[src/rtl/cpu_ctrl_fsm.sv]
// Instruction register, field decoder and multi-cycle Moore control FSM that
// sequences regfile reads/writes and datapath load strobes for each instruction.
module cpu_ctrl_fsm #(
    parameter int DATA_W = 16,
    parameter int REG_W  = 3
) (
    input  logic              clk,
    input  logic              reset_n,
    input  logic              s,
    input  logic              load,
    input  logic [DATA_W-1:0] in,
    output logic              w,
    output logic [REG_W-1:0]  readnum,
    output logic [REG_W-1:0]  writenum,
    output logic              write,
    output logic              loada,
    output logic              loadb,
    output logic              loadc,
    output logic              loads,
    output logic              asel,
    output logic              bsel,
    output logic              vsel,
    output logic [1:0]        op_alu,
    output logic [1:0]        shift,
    output logic [DATA_W-1:0] sximm8,
    output logic [DATA_W-1:0] sximm5
);

    localparam logic [2:0] ST_WAIT      = 3'd0;
    localparam logic [2:0] ST_DECODE    = 3'd1;
    localparam logic [2:0] ST_GET_A     = 3'd2;
    localparam logic [2:0] ST_GET_B     = 3'd3;
    localparam logic [2:0] ST_COMPUTE   = 3'd4;
    localparam logic [2:0] ST_WRITE_REG = 3'd5;
    localparam logic [2:0] ST_WRITE_IMM = 3'd6;

    localparam logic [2:0] OPC_MOV = 3'b110;
    localparam logic [2:0] OPC_ALU = 3'b101;

    logic [DATA_W-1:0] ir;
    logic [2:0]        state;
    logic [2:0]        state_nxt;

    logic [2:0]       opcode;
    logic [REG_W-1:0] rn;
    logic [REG_W-1:0] rd;
    logic [REG_W-1:0] rm;

    assign opcode = ir[15:13];
    assign op_alu = ir[12:11];
    assign rn     = ir[10:8];
    assign rd     = ir[7:5];
    assign rm     = ir[2:0];
    assign sximm8 = {{(DATA_W-8){ir[7]}}, ir[7:0]};
    assign sximm5 = {{(DATA_W-5){ir[4]}}, ir[4:0]};
    assign shift  = bsel ? 2'b00 : ir[4:3];

    // NOTE: state and IR use non-blocking assignments so every flop samples
    // pre-edge values; blocking here would create order-dependent races.
    always_ff @(posedge clk or negedge reset_n) begin
        if (!reset_n) begin
            ir    <= '0;
            state <= ST_WAIT;
        end else begin
            if (load) ir <= in;
            state <= state_nxt;
        end
    end

    // Decode always reads the live IR, so a reload mid-instruction steers the
    // remaining steps of the instruction already in flight.
    always_comb begin
        // NOTE: default first so no path leaves state_nxt unassigned (no latch).
        state_nxt = state;
        case (state)
            ST_WAIT:   if (s) state_nxt = ST_DECODE;
            ST_DECODE: begin
                state_nxt = ST_WAIT;
                if (opcode == OPC_MOV && op_alu == 2'b10)      state_nxt = ST_WRITE_IMM;
                else if (opcode == OPC_MOV && op_alu == 2'b00) state_nxt = ST_GET_B;
                else if (opcode == OPC_ALU && op_alu == 2'b11) state_nxt = ST_GET_B;
                else if (opcode == OPC_ALU)                    state_nxt = ST_GET_A;
            end
            ST_GET_A:     state_nxt = ST_GET_B;
            ST_GET_B:     state_nxt = ST_COMPUTE;
            ST_COMPUTE:   state_nxt = (op_alu == 2'b01 && opcode == OPC_ALU) ? ST_WAIT
                                                                              : ST_WRITE_REG;
            ST_WRITE_REG: state_nxt = ST_WAIT;
            ST_WRITE_IMM: state_nxt = ST_WAIT;
            default:      state_nxt = ST_WAIT;
        endcase
    end

    always_comb begin
        w        = 1'b0;
        readnum  = '0;
        writenum = '0;
        write    = 1'b0;
        loada    = 1'b0;
        loadb    = 1'b0;
        loadc    = 1'b0;
        loads    = 1'b0;
        asel     = 1'b0;
        bsel     = 1'b0;
        vsel     = 1'b0;
        case (state)
            ST_WAIT:  w = 1'b1;
            ST_GET_A: begin
                readnum = rn;
                loada   = 1'b1;
            end
            ST_GET_B: begin
                readnum = rm;
                loadb   = 1'b1;
            end
            ST_COMPUTE: begin
                loadc = 1'b1;
                // MOV reg and MVN pass only B through the ALU, so A is zeroed.
                asel  = (opcode == OPC_MOV) || (op_alu == 2'b11);
                loads = (opcode == OPC_ALU) && (op_alu == 2'b01);
            end
            ST_WRITE_REG: begin
                writenum = rd;
                write    = 1'b1;
            end
            ST_WRITE_IMM: begin
                writenum = rn;
                vsel     = 1'b1;
                write    = 1'b1;
            end
            default: ;
        endcase
    end

endmodule

[config.mk]
export PLATFORM = ihp-sg13g2
export DESIGN_NAME = cpu_ctrl_fsm
export DESIGN_NICKNAME = d
export VERILOG_FILES = /design/src/rtl/cpu_ctrl_fsm.sv
export SDC_FILE = /design/constraint.sdc
export NUM_CORES = 1
export LEC_CHECK = 0
export ABC_CLOCK_PERIOD_IN_PS = 1000
export BUFFER_PORTS_ARGS = -buffer_cell sg13g2_buf_2
export CAP_MARGIN = 20
export CORE_ASPECT_RATIO = 0.9
export CORE_MARGIN = 18
export CORE_UTILIZATION = 35
export CTS_BUF_LIST = sg13g2_buf_4
export DETAILED_ROUTE_END_ITERATION = 12
export PLACE_DENSITY = 0.67
export SLEW_MARGIN = 20
export SYNTH_ARGS = -nofsm -noshare
export SYNTH_HDL_FRONTEND = slang
export SYNTH_SLANG_ARGS = --single-unit
[constraint.sdc]
create_clock -name clk -period 1 [get_ports clk]
set_input_delay 0.2 -clock clk [delete_from_list [all_inputs] [get_ports clk]]
set_output_delay 0.2 -clock clk [all_outputs]
set_load 0.02 [all_outputs]
Yosys cells after proc, flatten, opt, wreduce, memory -nomap -nowiden
Index checks and enable logic that the tools add are counted.
Widths: inputs -> output; s select.

storage, ports and cells
  register bits = 19
  output and inout port bits = 51
  word-level logic and storage cells = 39

operators by class
  equal/unequal tests = 12
  mux-type cells = 17
  reduce and logical (&&, ||, !) cells = 8

operators with widths
  cell                count
  $eq 3x3->1 const B  5
  $pmux 3 s5          1
  $pmux 3 s2          2
  $mux 3              3
  $mux 1              8
  $eq 3x2->1 const B  2
  $mux 2              3
  $eq 2x2->1 const B  2
  $logic_and 1x1->1   4
  $eq 3x1->1 const B  1
  $logic_not 3->1     1
  $eq 2x1->1 const B  1
  $logic_not 2->1     1
  $ne 2x2->1 const B  1
  $reduce_or 2->1     1
  $logic_or 1x1->1    1

Depth between registers and ports, before layout
  depth in word-level cells = 6
  depth in mapped cells = 4

Least setup slack after synthesis
No wires, ideal clock.

  path type = register -> output
  start = register state[1]
  end = output port readnum[0]
  arrival time = 771 ps
  data required time = 800 ps
  slack = 29 ps
  cell stages (with the launch flop) = 5
  buffers on the path = 0
  cells stage by stage = dfrbpq_1 nor2b_2 nor2b_2 a22oi_1 inv_1

between the ends
  word-level cells in the longest chain between the ends = 2

RTL lines
  element                 line  RTL
  from (decl)             41    logic [2:0] state;
  from (signal assigned)  66    state <= state_nxt;
  $eq 3x2->1              106   case (state)
  $pmux 3 s2 (*)          106
  to (decl)               13    output logic [REG_W-1:0] readnum,

Mark *: on every way between the ends. The rest lies on a longest branch, timed or not.

Final worst setup path
Same ends and word-level chain as after synthesis.

==> reports/qor.yml <==
yosys:
  synth_nets: 148
  yosys.cell_types.count: 22
  synthMuxAreaShare_pct: 12.9
  synth_xor_area_share_pct: 0
  synth-seq-cells: 19
  yosysMostFrequentCell: "buf_1"
  synth_compound_gate_area_share_pct: 7.53
  syn_area_um2: 1970
  synth_cells: 128
  yosys.area.top_type: "dfrbpq_1"
  yosys.area_share.simple_pct: 13.0
  yosys-top-cells-count: "37 x buf_1, 19 x dfrbpq_1, 14 x mux2_1"
  synth_comb_area_leader: "buffers and inverters"
  avgSynthCellArea_um2: 15.4
  synth.area.top_cells: "dfrbpq_1 47%, buf_1 14%, mux2_1 13%, a22oi_1 3.9%, o21ai_1 3.2%"
  synth_top_area_share_pct: 47.2
  yosysSeqAreaShare_pct: 47.2
  synth_warnings: 1
  ys.flop_type: "dfrbpq_1"
drt:
  drc: 0
  wire_per_inst_um: 25.9
  via_per_inst: 5.01
  vias: 912
  totalWireLength_um: 4720
  drtIter0Drc: 47
  first_pass_iters: 4
  antenna_left: 0
sta:
  max_slew.worst_pin.slew_ns: 0.227
  slew_headroom_pct: 91.0
  hold_viol_final: 0
  fin_crit_sh_pct: 110
  report.final.slew_viol_count: 0
  setup_ws_ns: -0.0970
  skew_ns: 0.00279
  tns_ns: -0.585
  drv_fanout: 0
  rsz0062_at_grt: "yes"
  fmax_mhz: 912
  period_needed_ns: 1.10
  finalSetupViolations: 10
floorplan:
  fp-row-count: 18
  taps: 0
  io_pins: 71
  design.die.area_um2: 12300
  core_area_um2: 5360
  fp.dieW_um: 115
  die_h_um: 107
  start_util_pct: 36.8
cts:
  clk_pin_slew_ns: 0.04
  clock_latency_ns: 0.18
  cts-buffers-inserted: 5
  cts_root_buf: "buf_4"
  cts_hold_buf: 0
  clk_path_buf_depth: 2
  clkSinkCount: 19
  cts_tree: "done"
  htree_levels: 2
critical_path:
  worstRegToRegCells: 7
  critPathCaptureType: "output port"
  worstSetupPathType: "reg2out"
  crit_path_max_fanout: 4
  critPathLaunchType: "flip-flop"
  rrSetupSlack_ns: 0.11
  required_ns: 0.80
  r2r-start: "ir[13]"
  cp.arrival_ns: 0.90
  r2r_end: "state[0]"
power_and_ir_drop:
  power_density_nw_per_um2: 947
  peakVddDrop_mv: 15.0
  leakage_uw: 0.191
  total_power_uw: 2480
layout:
  final_core_util_pct: 48.9
  final_cells: 182
  final_nets: 203
  drive_above_1_share_pct: 48.9
  final_cell_area_um2: 2620
  area_growth_pct: 32.8
  antennaDiodeCount: 0
worst_hold_path:
  min-delay-start: "in[12]"
  hold_path.class: "in2reg"
  holdPathStages: 3
  whs_endpoint: "ir[12]"
global_routing:
  grt_pass1_wl_um: 6830
  antenna_found_initial: 0
  grt_use_total_pct: 5.28
  grt_max_degree: 9
  grt_overflow: 0
  grt_pass1_vias: 963
job:
  max_cap_viol_count: 0
run_status:
  status: "finished, violations left"
  violations: "negative setup slack"
place:
  portBuffers: 69
  place.gp.congestion: 0.539
  dpl.hpwl_um: 3830
  dpl_cell_area_um2: 2360
  placed_cells: 167
==> cells by family (layout without fill, tap and decap cells) <==
family	Yosys count	count (layout)
AO/OA/AOI/OAI	15	15
multiplexers	14	14
buffers and inverters	51	105
other	1	1
AND/OR/NAND/NOR	28	28
flip-flops	19	19
==> flip-flops by register name (all words and copies together), names as in the netlist <==
signal	cells
state	3
ir	16
==> per-layer routing <==
metal | share of wire [%] | global-route usage [%] | wire length, um | vias to the layer above
Metal3 | 40 | 7.56 | 1870 | 18
Metal2 | 58 | 14.2 | 2750 | 386
Metal4 | 2.2 | 0.197 | 102 | 0
Metal5 | 0 | 0 | 0 | -
Metal1 | - | - | - | 508
==> report_power, final <==
group | internal (uW) | total (uW) | switching (uW)
Clock | 187 | 355 | 169
Sequential | 1160 | 1240 | 75.7
Combinational | 423 | 888 | 465
Total | 1770 | 2480 | 709
==> timing repair <==
action | 4_1_cts | 5_1_grt
pin swaps | 8 | 4
setup buffers | 7 | 5
gates resized for setup | 11 | 6
setup endpoints to repair | 13 | 15
==> layout by cell type, fill, tap and decap left out, types with 3 or more instances in the layout <==
| cell | netlist | routed |
|---|---|---|
| a22oi_1 | 7 | 7 |
| buf_1 | 37 | 15 |
| buf_2 | 1 | 66 |
| buf_4 | 1 | 6 |
| buf_8 | 1 | 6 |
| dfrbpq_1 | 19 | 16 |
| dfrbpq_2 | 0 | 3 |
| inv_1 | 11 | 9 |
| inv_2 | 0 | 3 |
| mux2_1 | 14 | 14 |
| nand2b_1 | 4 | 4 |
| nor2_1 | 6 | 4 |
| nor2b_1 | 4 | 3 |
| nor2b_2 | 2 | 3 |
| nor3_1 | 3 | 3 |
| o21ai_1 | 7 | 7 |
==> stage by stage <==
stage	hold slack (ns)	setup WS, ns
6_report	0.180	-0.0970
5_1_grt	0.169	-0.192
4_1_cts	0.169	-0.110
3_5_place_dp	0.286	0.0339
3_3_place_gp	0.268	0.0851
2_1_floorplan	0.297	0.0290
==> how the worst max path moves through the flow <==
| stage | from | endpoint | slack [ns] | cells after the start |
|---|---|---|---|---|
| 6_report | state[1] | readnum[0] | -0.1 | 5 |
| 4_1_cts | state[1] | readnum[1] | -0.11 | 5 |
| 2_1_floorplan | state[1] | readnum[0] | 0.03 | 4 |
| 3_5_place_dp | state[1] | writenum[0] | 0.03 | 5 |
| 5_1_grt | state[1] | readnum[1] | -0.19 | 5 |
| 3_3_place_gp | state[1] | writenum[1] | 0.09 | 5 |
==> worst max-delay path, stage by stage (launching register included) <==
cell,delay (ns)
dfrbpq_2,0.19
nor2b_2,0.13
nor2b_2,0.16
a22oi_1,0.09
inv_1,0.04
buf_2,0.10
==> layout make-up <==
cell class | count | area, um^2
clock buffers | 5 | 72.6
clock inverters | 1 | 5.44
fillers | 321 | 2740
inverters | 11 | 65.3
multi-input cells | 57 | 670
flip-flops and latches | 19 | 936
tie cells | 1 | 7.26
repair buffers | 88 | 864
Power figures use the tool's default switching activity.
